This run uses the ASAP7 PDK with modified .lib files. The gates' delay, capacitance and power values were changed, so the results differ from those of the original ASAP7. The other PDK files (.lef, .gds, wire RC) are unchanged.

===== config.mk =====
export PLATFORM = asap7
export DESIGN_NAME = sw_array_feeder
export DESIGN_NICKNAME = d
export VERILOG_FILES = /design/src/rtl/sw_pkg.sv /design/src/rtl/sw_read_buf.sv /design/src/rtl/sw_array_feeder.sv
export SDC_FILE = /design/constraint.sdc
export NUM_CORES = 1
export LEC_CHECK = 0
export BUFFER_PORTS_ARGS = -buffer_cell BUFx2_ASAP7_75t_R
export CAP_MARGIN = 40
export CORE_MARGIN = 2
export CORE_UTILIZATION = 30
export CORNER = TC
export DETAILED_ROUTE_END_ITERATION = 10
export PLACE_DENSITY = 0.55
export SETUP_SLACK_MARGIN = 40.0
export SLEW_MARGIN = 20
export SYNTH_ARGS = -nofsm -noshare
export SYNTH_HDL_FRONTEND = slang
export SYNTH_SLANG_ARGS = --single-unit
export TC_NLDM_LIB_FILES = /design/modified/asap7sc7p5t_AO_RVT_TT_nldm_211120.lib /design/modified/asap7sc7p5t_INVBUF_RVT_TT_nldm_220122.lib /design/modified/asap7sc7p5t_OA_RVT_TT_nldm_211120.lib /design/modified/asap7sc7p5t_SIMPLE_RVT_TT_nldm_211120.lib /design/modified/asap7sc7p5t_SEQ_RVT_TT_nldm_220123.lib

===== constraint.sdc =====
# times in ps, capacitances in fF
create_clock -name clk -period 410 [get_ports clk]
set_input_delay 61.5 -clock clk [delete_from_list [all_inputs] [get_ports clk]]
set_output_delay 61.5 -clock clk [all_outputs]
set_load 2 [all_outputs]

===== src/rtl/sw_pkg.sv =====
// Shared definitions for the Smith-Waterman feeder: base encodings, score width default, FSM states.
package sw_pkg;
  localparam int BASE_W      = 2;
  localparam int SCORE_W_DEF = 10;

  localparam logic [BASE_W-1:0] BASE_A = 2'b00;
  localparam logic [BASE_W-1:0] BASE_C = 2'b01;
  localparam logic [BASE_W-1:0] BASE_G = 2'b10;
  localparam logic [BASE_W-1:0] BASE_T = 2'b11;

  typedef enum logic [2:0] {
    ST_IDLE   = 3'd0,
    ST_LOAD   = 3'd1,
    ST_SHIFT  = 3'd2,
    ST_STREAM = 3'd3,
    ST_DRAIN  = 3'd4,
    ST_DONE   = 3'd5
  } state_e;
endpackage


===== src/rtl/sw_read_buf.sv =====
// Short-read buffer: written in arrival order during load, read back in any order during shift.
module sw_read_buf
  import sw_pkg::*;
#(
  parameter int N_PE  = 8,
  parameter int IDX_W = 3
) (
  input  logic              clk,
  input  logic              wr_en,
  input  logic [IDX_W-1:0]  wr_idx,
  input  logic [BASE_W-1:0] wr_base,
  input  logic [IDX_W-1:0]  rd_idx,
  output logic [BASE_W-1:0] rd_base
);
  // Contents are don't-care after reset, so no reset on the storage.
  logic [BASE_W-1:0] mem_q [N_PE];

  always_ff @(posedge clk) begin
    if (wr_en) mem_q[wr_idx] <= wr_base;
  end

  assign rd_base = mem_q[rd_idx];
endmodule


===== src/rtl/sw_array_feeder.sv =====
// Feeds the PE chain: loads a short read, shifts it in reversed, then streams reference bases and drains.
module sw_array_feeder
  import sw_pkg::*;
#(
  parameter int                N_PE     = 8,
  parameter int                LEN_W    = 4,
  parameter int                REFLEN_W = 16,
  parameter int                SCORE_W  = SCORE_W_DEF,
  parameter logic [BASE_W-1:0] PAD_BASE = BASE_A
) (
  input  logic                clk,
  input  logic                rst,
  input  logic                start,
  input  logic [LEN_W-1:0]    read_len,
  input  logic [REFLEN_W-1:0] ref_len,
  input  logic [BASE_W-1:0]   rd_base,
  input  logic                rd_valid,
  output logic                rd_ready,
  input  logic [BASE_W-1:0]   ref_base,
  input  logic                ref_valid,
  output logic                ref_ready,
  output logic [BASE_W-1:0]   S_out,
  output logic                store_S_out,
  output logic [BASE_W-1:0]   T_out,
  output logic                init_out,
  output logic                init_col,
  output logic [SCORE_W-1:0]  V_out,
  output logic [SCORE_W-1:0]  F_out,
  output logic                busy,
  output logic                done
);
  localparam int IDX_W = $clog2(N_PE);
  localparam int CNT_W = $clog2(N_PE) + 1;
  localparam logic [LEN_W-1:0] N_PE_L = LEN_W'(N_PE);
  localparam logic [CNT_W-1:0] N_PE_C = CNT_W'(N_PE);
  localparam logic [CNT_W-1:0] CNT_1  = CNT_W'(1);

  state_e                state_q, state_d;
  logic [LEN_W-1:0]      len_q, len_d;
  logic [REFLEN_W-1:0]   rlen_q, rlen_d;
  logic [CNT_W-1:0]      cnt_q, cnt_d;
  logic [REFLEN_W-1:0]   rcnt_q, rcnt_d;
  logic [BASE_W-1:0]     s_q, s_d, t_q, t_d;
  logic                  store_q, store_d, init_q, init_d, col_q, col_d;
  logic                  wr_en;
  logic [BASE_W-1:0]     buf_rd;
  logic [LEN_W-1:0]      len_clamped;
  logic [CNT_W-1:0]      pad_lim, len_last;
  logic [IDX_W-1:0]      rd_idx;

  assign len_clamped = (read_len == '0 || read_len > N_PE_L) ? N_PE_L : read_len;
  assign len_last    = CNT_W'(len_q) - CNT_1;
  // Beats below pad_lim fill PEs the read does not occupy; the rest walk the buffer top-down.
  assign pad_lim     = N_PE_C - CNT_W'(len_q);
  assign rd_idx      = IDX_W'(N_PE_C - CNT_1 - cnt_q);

  sw_read_buf #(.N_PE(N_PE), .IDX_W(IDX_W)) u_buf (
    .clk     (clk),
    .wr_en   (wr_en),
    .wr_idx  (cnt_q[IDX_W-1:0]),
    .wr_base (rd_base),
    .rd_idx  (rd_idx),
    .rd_base (buf_rd)
  );

  always_comb begin
    state_d = state_q;
    len_d   = len_q;
    rlen_d  = rlen_q;
    cnt_d   = cnt_q;
    rcnt_d  = rcnt_q;
    s_d     = s_q;
    t_d     = t_q;
    store_d = 1'b0;
    init_d  = 1'b0;
    col_d   = 1'b0;
    wr_en   = 1'b0;
    case (state_q)
      ST_IDLE: if (start) begin
        len_d   = len_clamped;
        rlen_d  = ref_len;
        cnt_d   = '0;
        rcnt_d  = '0;
        state_d = ST_LOAD;
      end
      ST_LOAD: if (rd_valid) begin
        wr_en = 1'b1;
        cnt_d = cnt_q + CNT_1;
        if (cnt_q == len_last) begin
          cnt_d   = '0;
          state_d = ST_SHIFT;
        end
      end
      ST_SHIFT: begin
        store_d = 1'b1;
        s_d     = (cnt_q < pad_lim) ? PAD_BASE : buf_rd;
        cnt_d   = cnt_q + CNT_1;
        if (cnt_q == N_PE_C - CNT_1) begin
          cnt_d   = '0;
          state_d = (rlen_q == '0) ? ST_DRAIN : ST_STREAM;
        end
      end
      ST_STREAM: if (ref_valid) begin
        t_d    = ref_base;
        init_d = 1'b1;
        col_d  = (rcnt_q == '0);
        rcnt_d = rcnt_q + REFLEN_W'(1);
        if (rcnt_q == rlen_q - REFLEN_W'(1)) state_d = ST_DRAIN;
      end
      ST_DRAIN: begin
        t_d    = PAD_BASE;
        init_d = 1'b1;
        cnt_d  = cnt_q + CNT_1;
        if (cnt_q == N_PE_C - CNT_W'(2)) begin
          cnt_d   = '0;
          state_d = ST_DONE;
        end
      end
      ST_DONE: state_d = ST_IDLE;
      default: state_d = ST_IDLE;
    endcase
  end

  always_ff @(posedge clk or negedge rst) begin
    if (!rst) begin
      state_q <= ST_IDLE;
      len_q   <= '0;
      rlen_q  <= '0;
      cnt_q   <= '0;
      rcnt_q  <= '0;
      s_q     <= '0;
      t_q     <= '0;
      store_q <= 1'b0;
      init_q  <= 1'b0;
      col_q   <= 1'b0;
    end else begin
      state_q <= state_d;
      len_q   <= len_d;
      rlen_q  <= rlen_d;
      cnt_q   <= cnt_d;
      rcnt_q  <= rcnt_d;
      s_q     <= s_d;
      t_q     <= t_d;
      store_q <= store_d;
      init_q  <= init_d;
      col_q   <= col_d;
    end
  end

  assign S_out       = s_q;
  assign store_S_out = store_q;
  assign T_out       = t_q;
  assign init_out    = init_q;
  assign init_col    = col_q;
  assign V_out       = '0;
  assign F_out       = '1;
  assign busy        = (state_q != ST_IDLE);
  assign done        = (state_q == ST_DONE);
  assign rd_ready    = (state_q == ST_LOAD);
  assign ref_ready   = (state_q == ST_STREAM);
endmodule

===== asap7_excerpts/config.mk =====
# From asap7/config.mk (excerpt)
# The design's config.mk overrides what is set with ?=.
export DONT_USE_CELLS          = *x1p*_ASAP7* *xp*_ASAP7*
export DONT_USE_CELLS          += SDF* ICG*
export PLACE_DENSITY ?= 0.60
export MIN_ROUTING_LAYER       ?= M2
export MIN_CLK_ROUTING_LAYER   ?= M4
export MAX_ROUTING_LAYER       ?= M7

===== asap7_excerpts/tech.lef =====
# From asap7/lef/asap7_tech_1x_201209.lef (excerpt)
LAYER M1
  TYPE ROUTING ;
  DIRECTION VERTICAL ;
  PITCH 0.036 ;
  WIDTH 0.018 ;
END M1
LAYER M2
  TYPE ROUTING ;
  DIRECTION HORIZONTAL ;
  WIDTH 0.018 ;
  PITCH 0.045 0.036 ;
END M2
LAYER M3
  TYPE ROUTING ;
  DIRECTION VERTICAL ;
  PITCH 0.036 ;
  WIDTH 0.018 ;
END M3
LAYER M4
  TYPE ROUTING ;
  DIRECTION HORIZONTAL ;
  PITCH 0.048 ;
  WIDTH 0.024 ;
END M4
LAYER M5
  TYPE ROUTING ;
  DIRECTION VERTICAL ;
  PITCH 0.048 ;
  WIDTH 0.024 ;
END M5
LAYER M6
  TYPE ROUTING ;
  DIRECTION HORIZONTAL ;
  PITCH 0.064 ;
  WIDTH 0.032 ;
END M6
LAYER M7
  TYPE ROUTING ;
  DIRECTION VERTICAL ;
  PITCH 0.064 ;
  WIDTH 0.032 ;
  TYPE ROUTING ;
  DIRECTION VERTICAL ;
END M7
# From asap7/lef/asap7sc7p5t_28_R_1x_220121a.lef (excerpt)
SITE asap7sc7p5t
  CLASS CORE ;
  SIZE 0.054 BY 0.270 ;
END asap7sc7p5t

===== asap7_excerpts/setRC.tcl =====
# From asap7/setRC.tcl (excerpt)
# kohm/um and fF/um, for estimates until the routed wires are extracted.
set_layer_rc -layer M2 -resistance 4.62311E-02 -capacitance 1.84542E-01
set_layer_rc -layer M3 -resistance 3.63251E-02 -capacitance 1.53955E-01
set_layer_rc -layer M4 -resistance 2.03083E-02 -capacitance 1.89434E-01
set_layer_rc -layer M5 -resistance 1.93005E-02 -capacitance 1.71593E-01
set_layer_rc -layer M6 -resistance 1.18619E-02 -capacitance 1.76146E-01
set_layer_rc -layer M7 -resistance 1.25311E-02 -capacitance 1.47030E-01
set_wire_rc -signal -resistance 3.23151E-02 -capacitance 1.73323E-01
set_wire_rc -clock -resistance 5.13971E-02 -capacitance 1.44549E-01

===== asap7_excerpts/modified/cells.lib =====
/* Modified .lib (not the original ASAP7 values) */
/* Excerpt of the modified library that the flow read. It holds, for a selection of cell families,
   the type with the most instances after synthesis of the first run. Some cells of the worst setup
   path after synthesis of the first run are included. Delay tables are given for some arcs of that
   path, cut to the rows and columns near its slews and loads. Where several tables fit an arc's
   edges, the slowest sets its delay; tables that set no delay on this path are left out. Further
   tables are examples, with their first few index points only. Units and nominal conditions, the
   same in each file, are given once. Other cells, attributes and tables are omitted. */
/* /design/modified/asap7sc7p5t_AO_RVT_TT_nldm_211120.lib (modified) */
library (asap7sc7p5t_AO_RVT_TT_nldm_211120) {
  delay_model : table_lookup;
  capacitive_load_unit (1,ff);
  leakage_power_unit : "1pW";
  time_unit : "1ps";
  voltage_unit : "1V";
  nom_voltage : 0.7;
  lu_table_template (delay_template_7x7_x1) {
    variable_1 : input_net_transition;
    variable_2 : total_output_net_capacitance;
  }
  power_lut_template (power_template_7x7_x1) {
    variable_1 : input_transition_time;
    variable_2 : total_output_net_capacitance;
  }
  cell (AO21x1_ASAP7_75t_R) {
    area : 0.08748;
    leakage_power () {
      value : 93.4264;
    }
    pin (Y) {
      direction : output;
      function : "(A1 * A2) + (B)";
      timing () {
        related_pin : "A1";
        timing_sense : positive_unate;
        timing_type : combinational;
        cell_rise (delay_template_7x7_x1) {
          index_1 ("5, 10");
          index_2 ("0.72, 1.44");
          values ( \
            "12.6214, 15.0986", \
            "13.46, 15.9361" \
          );
        }
      }
      internal_power () {
        related_pin : "B";
        when : "(!A1 * !A2)";
        rise_power (power_template_7x7_x1) {
          index_1 ("5, 10, 20");
          index_2 ("0.72, 1.44, 2.88");
          values ( \
            "0.157672, 0.163997, 0.169174", \
            "0.151183, 0.15715, 0.162518", \
            "0.144824, 0.149853, 0.156627" \
          );
        }
      }
    }
    pin (A1) {
      direction : input;
      capacitance : 0.611627;
      rise_capacitance : 0.611627;
      fall_capacitance : 0.602227;
    }
    pin (A2) {
      direction : input;
      capacitance : 0.627022;
      rise_capacitance : 0.627022;
      fall_capacitance : 0.626571;
    }
    pin (B) {
      direction : input;
      capacitance : 0.627811;
      rise_capacitance : 0.620961;
      fall_capacitance : 0.627811;
    }
  }
}
/* /design/modified/asap7sc7p5t_INVBUF_RVT_TT_nldm_220122.lib (modified) */
library (asap7sc7p5t_INVBUF_RVT_TT_nldm_211120) {
  lu_table_template (delay_template_7x7_x1) {
    variable_1 : input_net_transition;
    variable_2 : total_output_net_capacitance;
  }
  cell (BUFx12f_ASAP7_75t_R) {
    area : 0.26244;
    pin (Y) {
      direction : output;
      function : "A";
      timing () {
        related_pin : "A";
        timing_sense : positive_unate;
        timing_type : combinational;
        cell_rise (delay_template_7x7_x1) {
          index_1 ("10, 20, 40, 80");
          index_2 ("5.76, 11.52");
          values ( \
            "15.7737, 18.1787", \
            "18.7804, 21.1739", \
            "23.3077, 25.7632", \
            "29.5302, 32.0882" \
          );
        }
      }
    }
    pin (A) {
      direction : input;
      capacitance : 2.29602;
      rise_capacitance : 2.29602;
      fall_capacitance : 2.29458;
    }
  }
  cell (BUFx2_ASAP7_75t_R) {
    area : 0.0729;
    leakage_power () {
      value : 87.3126;
    }
    pin (Y) {
      direction : output;
      function : "A";
    }
    pin (A) {
      direction : input;
      capacitance : 0.523593;
      rise_capacitance : 0.523593;
      fall_capacitance : 0.523545;
    }
  }
  cell (INVx1_ASAP7_75t_R) {
    area : 0.04374;
    leakage_power () {
      value : 26.6026;
    }
    pin (Y) {
      direction : output;
      function : "!A";
      timing () {
        related_pin : "A";
        timing_sense : negative_unate;
        timing_type : combinational;
        cell_rise (delay_template_7x7_x1) {
          index_1 ("5, 10, 20");
          index_2 ("0.72, 1.44");
          values ( \
            "5.31851, 7.57776", \
            "6.69851, 8.94424", \
            "8.92676, 11.7568" \
          );
        }
      }
    }
    pin (A) {
      direction : input;
      capacitance : 0.657124;
      rise_capacitance : 0.657124;
      fall_capacitance : 0.656826;
    }
  }
}
/* /design/modified/asap7sc7p5t_OA_RVT_TT_nldm_211120.lib (modified) */
library (asap7sc7p5t_OA_RVT_TT_nldm_211120) {
  lu_table_template (delay_template_7x7_x1) {
    variable_1 : input_net_transition;
    variable_2 : total_output_net_capacitance;
  }
  cell (OA211x2_ASAP7_75t_R) {
    area : 0.11664;
    leakage_power () {
      value : 126.757;
    }
    pin (Y) {
      direction : output;
      function : "(A1 * B * C) + (A2 * B * C)";
      timing () {
        related_pin : "B";
        timing_sense : positive_unate;
        timing_type : combinational;
        when : "(A1 * A2 * C)";
        cell_fall (delay_template_7x7_x1) {
          index_1 ("10, 20");
          index_2 ("1.44, 2.88");
          values ( \
            "29.1, 32.2937", \
            "31.7073, 34.8856" \
          );
        }
      }
    }
    pin (A1) {
      direction : input;
      capacitance : 0.414878;
      rise_capacitance : 0.410655;
      fall_capacitance : 0.414878;
    }
    pin (A2) {
      direction : input;
      capacitance : 0.439372;
      rise_capacitance : 0.439153;
      fall_capacitance : 0.439372;
    }
    pin (B) {
      direction : input;
      capacitance : 0.33474;
      rise_capacitance : 0.33474;
      fall_capacitance : 0.329417;
    }
    pin (C) {
      direction : input;
      capacitance : 0.343786;
      rise_capacitance : 0.343786;
      fall_capacitance : 0.336478;
    }
  }
}
/* /design/modified/asap7sc7p5t_SIMPLE_RVT_TT_nldm_211120.lib (modified) */
library (asap7sc7p5t_SIMPLE_RVT_TT_nldm_211120) {
  lu_table_template (delay_template_7x7_x1) {
    variable_1 : input_net_transition;
    variable_2 : total_output_net_capacitance;
  }
  power_lut_template (power_template_7x7_x1) {
    variable_1 : input_transition_time;
    variable_2 : total_output_net_capacitance;
  }
  cell (AND3x1_ASAP7_75t_R) {
    area : 0.08748;
    leakage_power () {
      value : 89.6764;
    }
    pin (Y) {
      direction : output;
      function : "(A * B * C)";
      internal_power () {
        related_pin : "C";
        rise_power (power_template_7x7_x1) {
          index_1 ("5, 10");
          index_2 ("0.72, 1.44");
          values ( \
            "0.118264, 0.123423", \
            "0.114375, 0.119298" \
          );
        }
      }
    }
    pin (A) {
      direction : input;
      capacitance : 0.57796;
      rise_capacitance : 0.57732;
      fall_capacitance : 0.57796;
    }
    pin (B) {
      direction : input;
      capacitance : 0.541955;
      rise_capacitance : 0.541955;
      fall_capacitance : 0.530279;
    }
    pin (C) {
      direction : input;
      capacitance : 0.541244;
      rise_capacitance : 0.541244;
      fall_capacitance : 0.528491;
    }
  }
  cell (AND4x2_ASAP7_75t_R) {
    area : 0.11664;
    pin (Y) {
      direction : output;
      function : "(A * B * C * D)";
      timing () {
        related_pin : "B";
        timing_sense : positive_unate;
        timing_type : combinational;
        cell_rise (delay_template_7x7_x1) {
          index_1 ("10, 20");
          index_2 ("1.44, 2.88");
          values ( \
            "31.8206, 36.0736", \
            "33.8043, 38.0704" \
          );
        }
      }
    }
    pin (A) {
      direction : input;
      capacitance : 0.58222;
      rise_capacitance : 0.581271;
      fall_capacitance : 0.58222;
    }
    pin (B) {
      direction : input;
      capacitance : 0.540132;
      rise_capacitance : 0.540132;
      fall_capacitance : 0.529418;
    }
    pin (C) {
      direction : input;
      capacitance : 0.537709;
      rise_capacitance : 0.537709;
      fall_capacitance : 0.525705;
    }
    pin (D) {
      direction : input;
      capacitance : 0.5545;
      rise_capacitance : 0.5545;
      fall_capacitance : 0.542065;
    }
  }
  cell (NAND2x1_ASAP7_75t_R) {
    area : 0.08748;
    leakage_power () {
      value : 84.849;
    }
    pin (Y) {
      direction : output;
      function : "(!A) + (!B)";
      timing () {
        related_pin : "A";
        timing_sense : negative_unate;
        timing_type : combinational;
        cell_fall (delay_template_7x7_x1) {
          index_1 ("20, 40");
          index_2 ("0.72, 1.44");
          values ( \
            "8.93483, 11.0384", \
            "11.1068, 13.6996" \
          );
        }
      }
    }
    pin (A) {
      direction : input;
      capacitance : 0.881263;
      rise_capacitance : 0.881263;
      fall_capacitance : 0.849034;
    }
    pin (B) {
      direction : input;
      capacitance : 0.881395;
      rise_capacitance : 0.88007;
      fall_capacitance : 0.881395;
    }
  }
  cell (NOR2x1_ASAP7_75t_R) {
    area : 0.08748;
    leakage_power () {
      value : 70.574;
    }
    pin (Y) {
      direction : output;
      function : "(!A * !B)";
      timing () {
        related_pin : "A";
        timing_sense : negative_unate;
        timing_type : combinational;
        cell_rise (delay_template_7x7_x1) {
          index_1 ("5, 10, 20");
          index_2 ("0.72, 1.44");
          values ( \
            "9.49606, 12.3667", \
            "11.0345, 13.9278", \
            "13.4771, 16.6966" \
          );
        }
      }
    }
    pin (A) {
      direction : input;
      capacitance : 0.851156;
      rise_capacitance : 0.819182;
      fall_capacitance : 0.851156;
    }
    pin (B) {
      direction : input;
      capacitance : 0.864603;
      rise_capacitance : 0.864603;
      fall_capacitance : 0.862503;
    }
  }
  cell (OR3x1_ASAP7_75t_R) {
    area : 0.08748;
    leakage_power () {
      value : 111.629;
    }
    pin (Y) {
      direction : output;
      function : "(A) + (B) + (C)";
    }
    pin (A) {
      direction : input;
      capacitance : 0.425886;
      rise_capacitance : 0.425886;
      fall_capacitance : 0.424377;
    }
    pin (B) {
      direction : input;
      capacitance : 0.398205;
      rise_capacitance : 0.390055;
      fall_capacitance : 0.398205;
    }
    pin (C) {
      direction : input;
      capacitance : 0.398411;
      rise_capacitance : 0.389501;
      fall_capacitance : 0.398411;
    }
  }
  cell (OR4x1_ASAP7_75t_R) {
    area : 0.10206;
    pin (Y) {
      direction : output;
      function : "(A) + (B) + (C) + (D)";
      timing () {
        related_pin : "B";
        timing_sense : positive_unate;
        timing_type : combinational;
        cell_fall (delay_template_7x7_x1) {
          index_1 ("5, 10, 20");
          index_2 ("0.72, 1.44, 2.88");
          values ( \
            "30.5608, 34.1816, 40.0665", \
            "31.4661, 35.0963, 40.9659", \
            "33.4073, 37.0277, 42.8968" \
          );
        }
      }
    }
    pin (A) {
      direction : input;
      capacitance : 0.429246;
      rise_capacitance : 0.429246;
      fall_capacitance : 0.426599;
    }
    pin (B) {
      direction : input;
      capacitance : 0.397336;
      rise_capacitance : 0.389573;
      fall_capacitance : 0.397336;
    }
    pin (C) {
      direction : input;
      capacitance : 0.394399;
      rise_capacitance : 0.386661;
      fall_capacitance : 0.394399;
    }
    pin (D) {
      direction : input;
      capacitance : 0.408407;
      rise_capacitance : 0.39945;
      fall_capacitance : 0.408407;
    }
  }
  cell (TIEHIx1_ASAP7_75t_R) {
    area : 0.04374;
    leakage_power () {
      value : 0.508563;
    }
    pin (H) {
      direction : output;
      function : "1";
    }
  }
  cell (XNOR2x1_ASAP7_75t_R) {
    area : 0.17496;
    pin (Y) {
      direction : output;
      function : "(A * B) + (!A * !B)";
      timing () {
        related_pin : "A";
        timing_sense : positive_unate;
        timing_type : combinational;
        when : "B";
        cell_rise (delay_template_7x7_x1) {
          index_1 ("5, 10, 20, 40");
          index_2 ("1.44, 2.88");
          values ( \
            "21.8453, 25.3767", \
            "23.21, 26.8226", \
            "26.3878, 30.0427", \
            "31.8582, 35.5357" \
          );
        }
      }
    }
    pin (A) {
      direction : input;
      capacitance : 1.44358;
      rise_capacitance : 1.41204;
      fall_capacitance : 1.44358;
    }
    pin (B) {
      direction : input;
      capacitance : 1.44053;
      rise_capacitance : 1.43017;
      fall_capacitance : 1.44053;
    }
  }
  cell (XNOR2x2_ASAP7_75t_R) {
    area : 0.16038;
    leakage_power () {
      value : 165.576;
    }
    pin (Y) {
      direction : output;
      function : "(A * B) + (!A * !B)";
    }
    pin (A) {
      direction : input;
      capacitance : 0.924022;
      rise_capacitance : 0.919973;
      fall_capacitance : 0.924022;
    }
    pin (B) {
      direction : input;
      capacitance : 0.893331;
      rise_capacitance : 0.893331;
      fall_capacitance : 0.793982;
    }
  }
}
/* /design/modified/asap7sc7p5t_SEQ_RVT_TT_nldm_220123.lib (modified) */
library (asap7sc7p5t_SEQ_RVT_TT_nldm_220123) {
  lu_table_template (delay_template_7x7) {
    variable_1 : input_net_transition;
    variable_2 : total_output_net_capacitance;
  }
  power_lut_template (passive_power_template_7x1) {
    variable_1 : input_transition_time;
  }
  cell (DFFASRHQNx1_ASAP7_75t_R) {
    area : 0.37908;
    leakage_power () {
      value : 308.754;
    }
    pin (QN) {
      direction : output;
      function : "IQN";
      timing () {
        related_pin : "CLK";
        timing_sense : non_unate;
        timing_type : rising_edge;
        cell_rise (delay_template_7x7) {
          index_1 ("5, 10");
          index_2 ("0.72, 1.44");
          values ( \
            "36.9259, 40.6603", \
            "38.1677, 41.9008" \
          );
        }
      }
    }
    pin (CLK) {
      direction : input;
      capacitance : 0.347174;
      rise_capacitance : 0.347174;
      fall_capacitance : 0.345822;
      internal_power () {
        when : "(!D * !RESETN * !SETN * !QN)";
        rise_power (passive_power_template_7x1) {
          index_1 ("5, 10");
          values ( \
            "0.237642, 0.235056" \
          );
        }
      }
    }
    pin (D) {
      direction : input;
      capacitance : 0.421259;
      rise_capacitance : 0.421259;
      fall_capacitance : 0.419066;
    }
    pin (RESETN) {
      direction : input;
      capacitance : 0.554842;
      rise_capacitance : 0.554842;
      fall_capacitance : 0.552993;
    }
    pin (SETN) {
      direction : input;
      capacitance : 0.809588;
      rise_capacitance : 0.80793;
      fall_capacitance : 0.809588;
    }
    ff (IQN,IQNN) {
      clear : "!SETN";
      clocked_on : "CLK";
      next_state : "!D";
      preset : "!RESETN";
    }
  }
}

(results with the modified .lib)
The excerpt's cells in the synthesized netlist of the first run
Instances and area: AO21x1 (count 51, area 4.461 sq um); DFFASRHQNx1 (count 50, area 18.954 sq um); INVx1 (count 46, area 2.012 sq um); BUFx2 (count 42, area 3.062 sq um); AND3x1 (count 39, area 3.412 sq um); NOR2x1 (count 34, area 2.974 sq um); NAND2x1 (count 32, area 2.799 sq um); OR3x1 (count 18, area 1.575 sq um); XNOR2x2 (count 16, area 2.566 sq um); OA211x2 (count 15, area 1.750 sq um); OR4x1 (count 7, area 0.714 sq um); AND4x2 (count 3, area 0.350 sq um); BUFx12f (count 1, area 0.262 sq um); XNOR2x1 (count 1, area 0.175 sq um); TIEHIx1 (count 1, area 0.044 sq um); other types (23) (count 142, area 19.741 sq um); all cells (count 498, area 64.852 sq um).

Worst setup path after synthesis of the first run, arc by arc
Ideal clock, no wire load.

Path kind: register to register. Launch clock arrival: 0.0 ps.

Arc by arc: DFFASRHQNx1 (pins CLK -> QN, edge in and out rise -> rise, input transition 0.0 ps, load 1.18 fF, arc delay 38.1 ps, output arrival 38.1 ps); BUFx6f (pins A -> Y, edge in and out rise -> rise, input transition 17.1 ps, load 5.13 fF, arc delay 19.2 ps, output arrival 57.3 ps); AND4x2 (pins B -> Y, edge in and out rise -> rise, input transition 11.1 ps, load 2.87 fF, arc delay 36.3 ps, output arrival 93.5 ps); BUFx12f (pins A -> Y, edge in and out rise -> rise, input transition 21.2 ps, load 9.76 fF, arc delay 20.7 ps, output arrival 114.3 ps); XNOR2x1 (pins A -> Y, edge in and out rise -> rise, input transition 11.9 ps, load 1.46 fF, arc delay 23.9 ps, output arrival 138.1 ps); NAND2x1 (pins A -> Y, edge in and out rise -> fall, input transition 21.4 ps, load 0.40 fF, arc delay 8.1 ps, output arrival 146.3 ps); OR4x1 (pins B -> Y, edge in and out fall -> fall, input transition 6.8 ps, load 0.34 fF, arc delay 29.0 ps, output arrival 175.2 ps); OR5x1 (pins B -> Y, edge in and out fall -> fall, input transition 10.1 ps, load 0.34 fF, arc delay 34.7 ps, output arrival 209.9 ps); OR5x1 (pins D -> Y, edge in and out fall -> fall, input transition 11.8 ps, load 0.33 fF, arc delay 38.9 ps, output arrival 248.8 ps); OA211x2 (pins B -> Y, edge in and out fall -> fall, input transition 11.8 ps, load 1.18 fF, arc delay 29.0 ps, output arrival 277.8 ps); BUFx6f (pins A -> Y, edge in and out fall -> fall, input transition 11.6 ps, load 0.42 fF, arc delay 15.2 ps, output arrival 293.0 ps).

Arrival: 293.0 ps. Required time: 404.7 ps. Setup slack: 111.8 ps.

(results with the modified .lib)
==> results of run 1 <==
## state kept, by name, summed over array words and instances, names as in the netlist
| register | count |
|---|---|
| state_q | 3 |
| u_buf.mem_q | 16 |
| len_q | 4 |
| init_col | 1 |
| S_out | 2 |
| store_S_out | 1 |
| rlen_q | 16 |
| T_out | 2 |
| cnt_q | 4 |
| init_out | 1 |
| rcnt_q | 16 |
## cell families (layout without fill, tap and decap cells)
kind of cell / Yosys count / after routing / share of synthesized area, %
compound gates: 117 / 117 / 19.5
xor+xnor: 30 / 30 / 7.44
buf+inv: 92 / 102 / 8.81
flops: 66 / 66 / 36.4
other cells: 2 / 70 / 0.135
simple gates: 191 / 191 / 27.7
## cell usage after synthesis, drive strengths merged (13+ instances only)
cell type,count
OR3,18
XNOR2,17
XOR2,13
AND2,20
AND3,39
AND4,14
NAND2,32
NOR2,34
DFFASRHQN,50
DFFHQN,16
BUF,46
AO21,51
OA21,15
INV,46
OA211,15
## placed cells by master (no fill, tap or decap), types with 13 or more instances in the layout
cell type    count
AND2x2          20
AND3x1          39
AO21x1          51
BUFx2           39
DFFASRHQNx1     50
DFFHQNx1        16
INVx1           46
NAND2x1         32
NOR2x1          34
OA211x2         15
OA21x2          15
OR3x1           18
TIEHIx1         60
XNOR2x2         16
XOR2x2          13
## report_power, final
group / switching, mW / internal, mW
combinational: 0.280 / 0.498
clock: 0.0668 / 0.123
sequential: 0.122 / 0.278
## cell type report
class	instances	area, um2
clock inverter	5	0.365
fill	1036	137
inverter	46	2.01
tap	106	3.09
sequential	66	23.6
timing repair buffer	40	2.93
clock buffer	11	1.56
multi-input combinational	338	35.4
tie	70	3.06
## worst register-to-register path, stage delays in order, from the launching register on
cell         delay (ps)
DFFASRHQNx1          61
AND4x2               62
AND3x1               48
AO32x1               29
AOI22x1               9
OR5x1                40
OR5x1                40
OA211x2              28
## worst paths after layout
check | end | cells after the start | startpoint | slack (ps)
worst max-delay path | state_q[1] | 7 | rlen_q[2] | 89
worst min-delay path | rlen_q[14] | 2 | ref_len[14] | 21
worst max register to register | state_q[1] | 7 | rlen_q[2] | 89
worst min register to register | len_q[3] | 1 | len_q[3] | 48
max in group asynchronous | cnt_q[2] | 1 | rst | 332
min in group asynchronous | rlen_q[6] | 1 | rst | 44
## per-layer routing
layer	global-route usage (%)	wire length [um]
M6	0	0
M3	9.01	635
M2	10.9	555
M4	1.76	118
M7	0	0
M5	1.80	63
## per-stage QoR
step           worst slack (ps)  hold WS, ps  std cells  power [mW]
2_1_floorplan               112         45.4        566        1.15
3_3_place_gp               97.2         47.6        666        1.17
3_5_place_dp               92.5         47.8        666        1.18
4_1_cts                    90.0         17.9        682        1.37
5_1_grt                    81.3         16.1        682        1.42
6_report                   89.1         20.6        682        1.37
==> results_dict.tcl, run 1 <==
set metrics [dict create \
    gp_congestion 0.564 \
    cts_tree "built" \
    status "completed" \
    cap_violations 0 \
    root_buffer "BUFx4" \
    endpoint_kind "register" \
    num_rows 53 \
    dr.pass1.iters 4 \
    crit_top_cell "OR5x1" \
    clock.fmax_ghz 3.12 \
    clockBufferDepth 2 \
    yosysWarnings 1 \
    initial_core_util_pct 31.0 \
    grt_pass1_vias 4310 \
    cp_top_family "simple AND/OR/NAND/NOR gates" \
    dp_hpwl_um 1050 \
    crit_buf_inv 0 \
    io_pins 60 \
    synth_flop_cell "DFFASRHQNx1" \
    netlist_instances 498 \
    drtAntennaViolNets 0 \
    syn_area_um2 64.9 \
    drt_iter0_drc 170 \
    cts_setup_buffers 0 \
    p_per_area_nw_per_um2 19000 \
    cp_data_arrival_time_ps 374 \
    ir_drop_mv 3.97 \
    synth-seq-cells 66 \
    avgViaCountPerCell 6.88 \
    async_flop_share_pct 75.8 \
    slew_headroom_pct 45.5 \
    crit_chain "AND4x2 -> AND3x1 -> AO32x1 -> AOI22x1 -> OR5x1 -> OR5x1 -> OA211x2" \
    crit_type "reg2reg" \
    wire_per_inst_um 2.01 \
    fin_crit_ps 321 \
    path_clk_slew_ps 19 \
    setup_viol 0 \
    drc 0 \
    required_ps 463 \
    synth.avg_cell_area_um2 0.130 \
    slowest_stage "AND4x2" \
    skew_ps 4.49 \
    diodes 0 \
    port_buffers 39 \
    post_synth_num_cell_types 38 \
    drive_above_1_share_pct 26.4 \
    hold_viol 0 \
    synth_area_leaders "DFFASRHQNx1 (29%), DFFHQNx1 (7.2%), AO21x1 (6.9%)" \
    fin_nets 600 \
    rsz0062_at_grt "no" \
    start_kind "register" \
    fin_area_um2 72.1 \
    post-route-period-util_pct 78.3 \
    grt_max_degree 51 \
    htreeDepth 3 \
    cts_hold_buf 0 \
    netlist.area_leader.share_pct 29.2 \
    core_um2 209 \
    clock-sinks 66 \
    slowest_delay_ps 61 \
    worstMarginPinSlew_ps 174 \
    die_w_um 18.7 \
    num_vias 4692 \
    insertion_delay_ps 59 \
    grt-ovfl-total 0 \
    die-height_um 18.7 \
    final_core_util_pct 34.4 \
    numCtsBuffers 9 \
    synth_largest_area_cell "DFFASRHQNx1" \
    grt.total_usage_pct 4.79 \
    ys_seq_area_share_pct 36.4 \
    die-area_um2 350 \
    area_growth_syn_to_layout_pct 11.1 \
    tns_ps 0 \
    ctsResizeCount 0 \
    path_max_fanout 11 \
    place_area_um2 70.1 \
    min_path_type "in2reg" \
    routed_wirelength_um 1370 \
    grt_pass1_wl_um 2180 \
    p_leak_nw 41.8 \
    drv_slew 0 \
]
No activity file was read; power rests on OpenSTA's default activity.
==> run 2, diff against run 1 <==
--- a/config.mk
+++ b/config.mk
@@ -5,13 +5,14 @@
 export SDC_FILE = /design/constraint.sdc
 export NUM_CORES = 1
 export LEC_CHECK = 0
+export ABC_AREA = 1
 export BUFFER_PORTS_ARGS = -buffer_cell BUFx2_ASAP7_75t_R
 export CAP_MARGIN = 40
 export CORE_MARGIN = 2
 export CORE_UTILIZATION = 30
 export CORNER = TC
 export DETAILED_ROUTE_END_ITERATION = 10
-export PLACE_DENSITY = 0.55
+export PLACE_DENSITY = 0.56
 export SETUP_SLACK_MARGIN = 40.0
 export SLEW_MARGIN = 20
 export SYNTH_ARGS = -nofsm -noshare
==> constraint.sdc (replaced) <==
# times in ps, capacitances in fF
create_clock -name clk -period 290 [get_ports clk]
set_input_delay 43.5 -clock clk [delete_from_list [all_inputs] [get_ports clk]]
set_output_delay 43.5 -clock clk [all_outputs]
set_load 2 [all_outputs]
(results with the modified .lib)
==> results_dict.tcl, run 2 <==
set metrics [dict create \
    slowest_delay_ps 55 \
    die_w_um 18.9 \
    die-height_um 18.9 \
    final_core_util_pct 36.4 \
    post_synth_num_cell_types 39 \
    yosysWarnings 1 \
    crit_top_cell "AO21x1" \
    synth.avg_cell_area_um2 0.125 \
    area_growth_syn_to_layout_pct 18.0 \
    fin_nets 687 \
    hold_viol 0 \
    setup_viol 0 \
    netlist.area_leader.share_pct 28.4 \
    worstMarginPinSlew_ps 174 \
    drv_slew 0 \
    clockBufferDepth 2 \
    slew_headroom_pct 45.6 \
    clock-sinks 66 \
    multi_input_comb_area_um2 36.6 \
    grt_pass1_wl_um 2200 \
    fin_crit_ps 245 \
    path_max_fanout 3 \
    crit_type "reg2reg" \
    cp_data_arrival_time_ps 290 \
    insertion_delay_ps 58 \
    numCtsBuffers 9 \
    wire_per_inst_um 1.82 \
    regArea_um2 23.6 \
    synth_flop_cell "DFFASRHQNx1" \
    cp_top_family "simple AND/OR/NAND/NOR gates" \
    crit_buf_inv 3 \
    grt-ovfl-total 0 \
    synth.top_cells.by_count "INVx1 (80), NAND2x1 (71), DFFASRHQNx1 (50)" \
    start_kind "register" \
    grt.total_usage_pct 4.69 \
    synth_area_leaders "DFFASRHQNx1 (28%), NAND2x1 (9.3%), DFFHQNx1 (7.0%)" \
    slowest_stage "DFFASRHQNx1" \
    post-route-period-util_pct 84.5 \
    initial_core_util_pct 30.8 \
    cts_tree "built" \
    final_common_cell "INVx1" \
    die-area_um2 358 \
    avgViaCountPerCell 6.25 \
    gp_congestion 0.555 \
    cap_violations 0 \
    syn_area_um2 66.7 \
    dr.pass1.iters 4 \
    dp_hpwl_um 1080 \
    endpoint_kind "register" \
    io_pins 60 \
    largestRegisters "rcnt_q (16), rlen_q (16), u_buf.mem_q (16)" \
    clock.fmax_ghz 4.08 \
    p_per_area_nw_per_um2 25000 \
    root_buffer "BUFx4" \
    rsz0062_at_grt "yes" \
    min_path_type "in2reg" \
    drtAntennaViolNets 0 \
    layout_common_cells "INVx1 (74), NAND2x1 (67), TIEHIx1 (60)" \
    netlist_instances 534 \
    async_flop_share_pct 75.8 \
    rr_worst_depth 10 \
    cp.depth 10 \
    num_vias 4817 \
    drc 0 \
    ir_drop_mv 6.81 \
    diodes 0 \
    fillers 1109 \
    crit_chain "BUFx6f -> OR3x2 -> NOR2x2 -> AO21x1 -> INVx2 -> NAND2x1 -> NOR2x1 -> XOR2x2 -> AO21x1 -> INVx1" \
    grt_max_degree 51 \
    htreeDepth 3 \
    holdPathStages 2 \
    ys_seq_area_share_pct 35.4 \
    port_buffers 39 \
    status "completed" \
    p_leak_nw 48.4 \
    required_ps 335 \
    path_clk_slew_ps 19 \
    skew_ps 3.91 \
    grt_pass1_vias 4430 \
    tns_ps 0 \
    core_um2 217 \
    routed_wirelength_um 1400 \
    drive_above_1_share_pct 28.4 \
    num_rows 54 \
    drt_iter0_drc 43 \
    yosysMostFrequentCell "INVx1" \
    synth-seq-cells 66 \
    synth_largest_area_cell "DFFASRHQNx1" \
]
[run 2: metal layers]
| metal | global-route usage [%] | wire length (um) |
|---|---|---|
| M5 | 1.91 | 56 |
| M4 | 1.50 | 93 |
| M7 | 0 | 0 |
| M3 | 9.16 | 695 |
| M6 | 0 | 0 |
| M2 | 10.4 | 557 |
[run 2: worst reg2reg max path, delay by kind of cell, from the launching register on]
family	cells	stage delay (ps)
XOR/XNOR	1	29
flip-flops	1	55
AND/OR/NAND/NOR	4	77
buffers and inverters	3	38
AO/OA/AOI/OAI	2	34
[run 2: path summary, 6_finish.rpt]
| path | from | endpoint | slack, ps |
|---|---|---|---|
| max in group asynchronous | rst | state_q[1] | 231 |
| min in group asynchronous | rst | rlen_q[2] | 26 |
| worst min-delay path | ref_base[1] | T_out[1] | 5 |
| worst min register to register | u_buf.mem_q[0][0] | u_buf.mem_q[0][0] | 47 |
| worst max-delay path | state_q[0] | cnt_q[2] | 45 |
| worst max register to register | state_q[0] | cnt_q[2] | 45 |
[run 2: metrics by stage]
| step | hold slack, ps | total power, mW | worst slack, ps | cell area [um2] | cells |
|---|---|---|---|---|---|
| after CTS | 1.12 | 1.86 | 30.3 | 76.0 | 748 |
| after floorplan | 28.3 | 1.52 | 29.0 | 69.9 | 602 |
| after detailed placement | 46.5 | 1.59 | 27.3 | 73.4 | 724 |
| after global placement | 46.1 | 1.58 | 32.3 | 73.4 | 724 |
| final | 5.27 | 1.97 | 44.9 | 78.8 | 771 |
| after global routing | 0.399 | 2.05 | 35.5 | 78.8 | 771 |
[run 2: layout make-up]
| class | count | area share, % |
|---|---|---|
| multi-input cells | 344 | 46.4 |
| flip-flops and latches | 66 | 30.0 |
| repair buffers | 81 | 8.59 |
| inverters | 86 | 5.24 |
| well taps | 108 | 4.00 |
| tie cells | 70 | 3.89 |
| clock buffers | 12 | 1.55 |
| clock inverters | 4 | 0.296 |
[run 2: kinds of logic (layout without fill, tap and decap cells)]
logic type	Yosys count	count (layout)	synth area share (%)
simple gates	190	190	28.0
compound gates	144	144	23.0
buf+inv	122	183	11.0
flops	66	66	35.4
xor+xnor	10	10	2.40
other cells	2	70	0.131
[run 2: report_power, final]
group / leakage (nW) / internal (mW) / switching, mW
registers: 12.3 / 0.338 / 0.0774
clock network: 1.01 / 0.121 / 0.0858
logic: 35.1 / 0.720 / 0.629
[run 2: repair_timing]
action                                 CTS  global route
setup buffers                            8            20
setup endpoints to repair               36            23
pin swaps                                4            12
cloned                                   0             1
hold buffers                             0             2
endpoints found under the hold margin    0             2
resized for setup                       14            18
==> run 3, diff against run 2 <==
==> constraint.sdc (replaced) <==
# times in ps, capacitances in fF
create_clock -name clk -period 200 [get_ports clk]
set_input_delay 30 -clock clk [delete_from_list [all_inputs] [get_ports clk]]
set_output_delay 30 -clock clk [all_outputs]
set_load 2 [all_outputs]
(results with the modified .lib)
==> results_dict.tcl, run 3 (synthesis gave the netlist of run 2 again) <==
set metrics [dict create \
    path_clk_slew_ps 19 \
    start_kind "register" \
    drc 0 \
    layout_common_cells "BUFx3 (123), INVx1 (77), NAND2x1 (61)" \
    hold_viol 0 \
    crit_type "reg2reg" \
    area_growth_syn_to_layout_pct 36.7 \
    initial_core_util_pct 30.8 \
    grt.total_usage_pct 5.22 \
    power.sequential.fraction_pct 15.6 \
    p_leak_nw 62.2 \
    clockBufferDepth 2 \
    cp_data_arrival_time_ps 294 \
    cap_violations 0 \
    swShare_pct 34.3 \
    dr.pass1.iters 4 \
    avgViaCountPerCell 5.83 \
    post-route-period-util_pct 124 \
    dp_hpwl_um 1210 \
    die_w_um 18.9 \
    final_core_util_pct 42.1 \
    hold_start "ref_len[1]" \
    endpoint_kind "register" \
    crit_start "state_q[0]" \
    numCtsBuffers 9 \
    fillers 1125 \
    die-height_um 18.9 \
    path_max_fanout 7 \
    grt_max_degree 50 \
    io_pins 60 \
    power_switching_mw 1.29 \
    required_ps 245 \
    diodes 0 \
    holdPathStages 3 \
    drtAntennaViolNets 0 \
    port_buffers 39 \
    insertion_delay_ps 57 \
    rsz0062_at_grt "yes" \
    drt_iter0_drc 72 \
    r2r_start "state_q[0]" \
    routed_wirelength_um 1530 \
    die-area_um2 358 \
    status "finished with violations" \
    drv_slew 0 \
    slew_headroom_pct 79.3 \
    clock.fmax_ghz 4.02 \
    reg2reg_to "rlen_q[9]" \
    final_common_cell "BUFx3" \
    ir_drop_mv 10.6 \
    setup_slack_ps -48.9 \
    grt_pass1_wl_um 2460 \
    drive_above_1_share_pct 39.4 \
    largestRegisters "rcnt_q (16), rlen_q (16), u_buf.mem_q (16)" \
    clkPwrFrac_pct 8.8 \
    cts_tree "built" \
    rr_worst_depth 12 \
    p_per_area_nw_per_um2 41200 \
    core_um2 217 \
    violations "setup timing" \
    gp_congestion 0.560 \
    combPwrFrac_pct 75.6 \
    fin_nets 804 \
    grt-ovfl-total 0 \
    clock-sinks 66 \
    fin_crit_ps 249 \
    num_rows 54 \
    wire_per_inst_um 1.72 \
    setup_viol 66 \
    skew_ps 4.20 \
    worstMarginPinSlew_ps 66.3 \
    min_path_type "in2reg" \
    power.internal_mw 2.46 \
    num_vias 5177 \
    r2r_slack_ps -49 \
    holdWs_ps 3.90 \
    critPathCapture "rlen_q[9]" \
    finalPower_mw 3.75 \
    htreeDepth 3 \
    grt_pass1_vias 5122 \
    root_buffer "BUFx4" \
]
run 3: worst max-delay path, cell delays in order (launching register included):
cell and delay (ps):
DFFASRHQNx1 45, BUFx3 22, INVx4 6, OR3x1 19, NOR2x2 16, INVx3 8
OAI21x1 9, AO21x2 24, NOR2x2 21, INVx3 14, BUFx6f 21, NAND2x1 10
OA21x2 17
run 3: worst min path at each step:
| stage | end | slack [ps] |
|---|---|---|
| 5_1_grt | rlen_q[1] | 0.6 |
| 6_report | rlen_q[1] | 4 |
| 2_1_floorplan | S_out[0] | 15 |
| 4_1_cts | len_q[2] | 0.4 |
| 3_5_place_dp | rlen_q[3] | 29 |
| 3_3_place_gp | rlen_q[3] | 29 |
run 3: routing by layer:
layer	GRT usage (%)	vias up	wire length, um
M5	1.88	0	67
M3	10.9	198	778
M1	-	2131	-
M4	1.54	53	96
M2	11.0	2795	585
M7	0	-	0
M6	0	0	0
run 3: metrics by stage:
stage	cell area, um2	instances	setup TNS [ps]	setup WS (ps)
after floorplan	71.0	602	-1659	-60.8
after global placement	83.1	821	-1615	-37.7
after detailed placement	83.1	821	-1687	-37.9
after CTS	89.3	869	-2227	-47.4
after global routing	91.2	888	-2899	-57.3
final	91.2	888	-2298	-48.9
run 3: timing repair:
action	in CTS	in global routing
hold buffers	12	8
gates resized for setup	45	11
endpoints found under the setup margin	73	76
gates cloned	3	0
setup buffers	17	11
endpoints found under the hold margin	38	8
pin swaps	26	17
run 3: power groups by stage:
stage	Combinational (mW)	Clock (mW)	Sequential [mW]
6_report	2.84	0.332	0.584
5_1_grt	2.95	0.349	0.592
4_1_cts	2.71	0.337	0.585
3_5_place_dp	2.35	0	0.595
3_3_place_gp	2.34	0	0.594
2_1_floorplan	1.71	0	0.603
run 3: layout make-up:
type / instances / area (um2) / area share, %
multi-input cells: 344 / 37.5 / 41.1
flip-flops and latches: 66 / 23.6 / 25.9
repair buffers: 197 / 18.1 / 19.8
inverters: 86 / 4.07 / 4.46
well taps: 108 / 3.15 / 3.45
tie cells: 70 / 3.06 / 3.36
clock buffers: 13 / 1.43 / 1.57
clock inverters: 3 / 0.190 / 0.208
repair inverters: 1 / 0.0875 / 0.0959
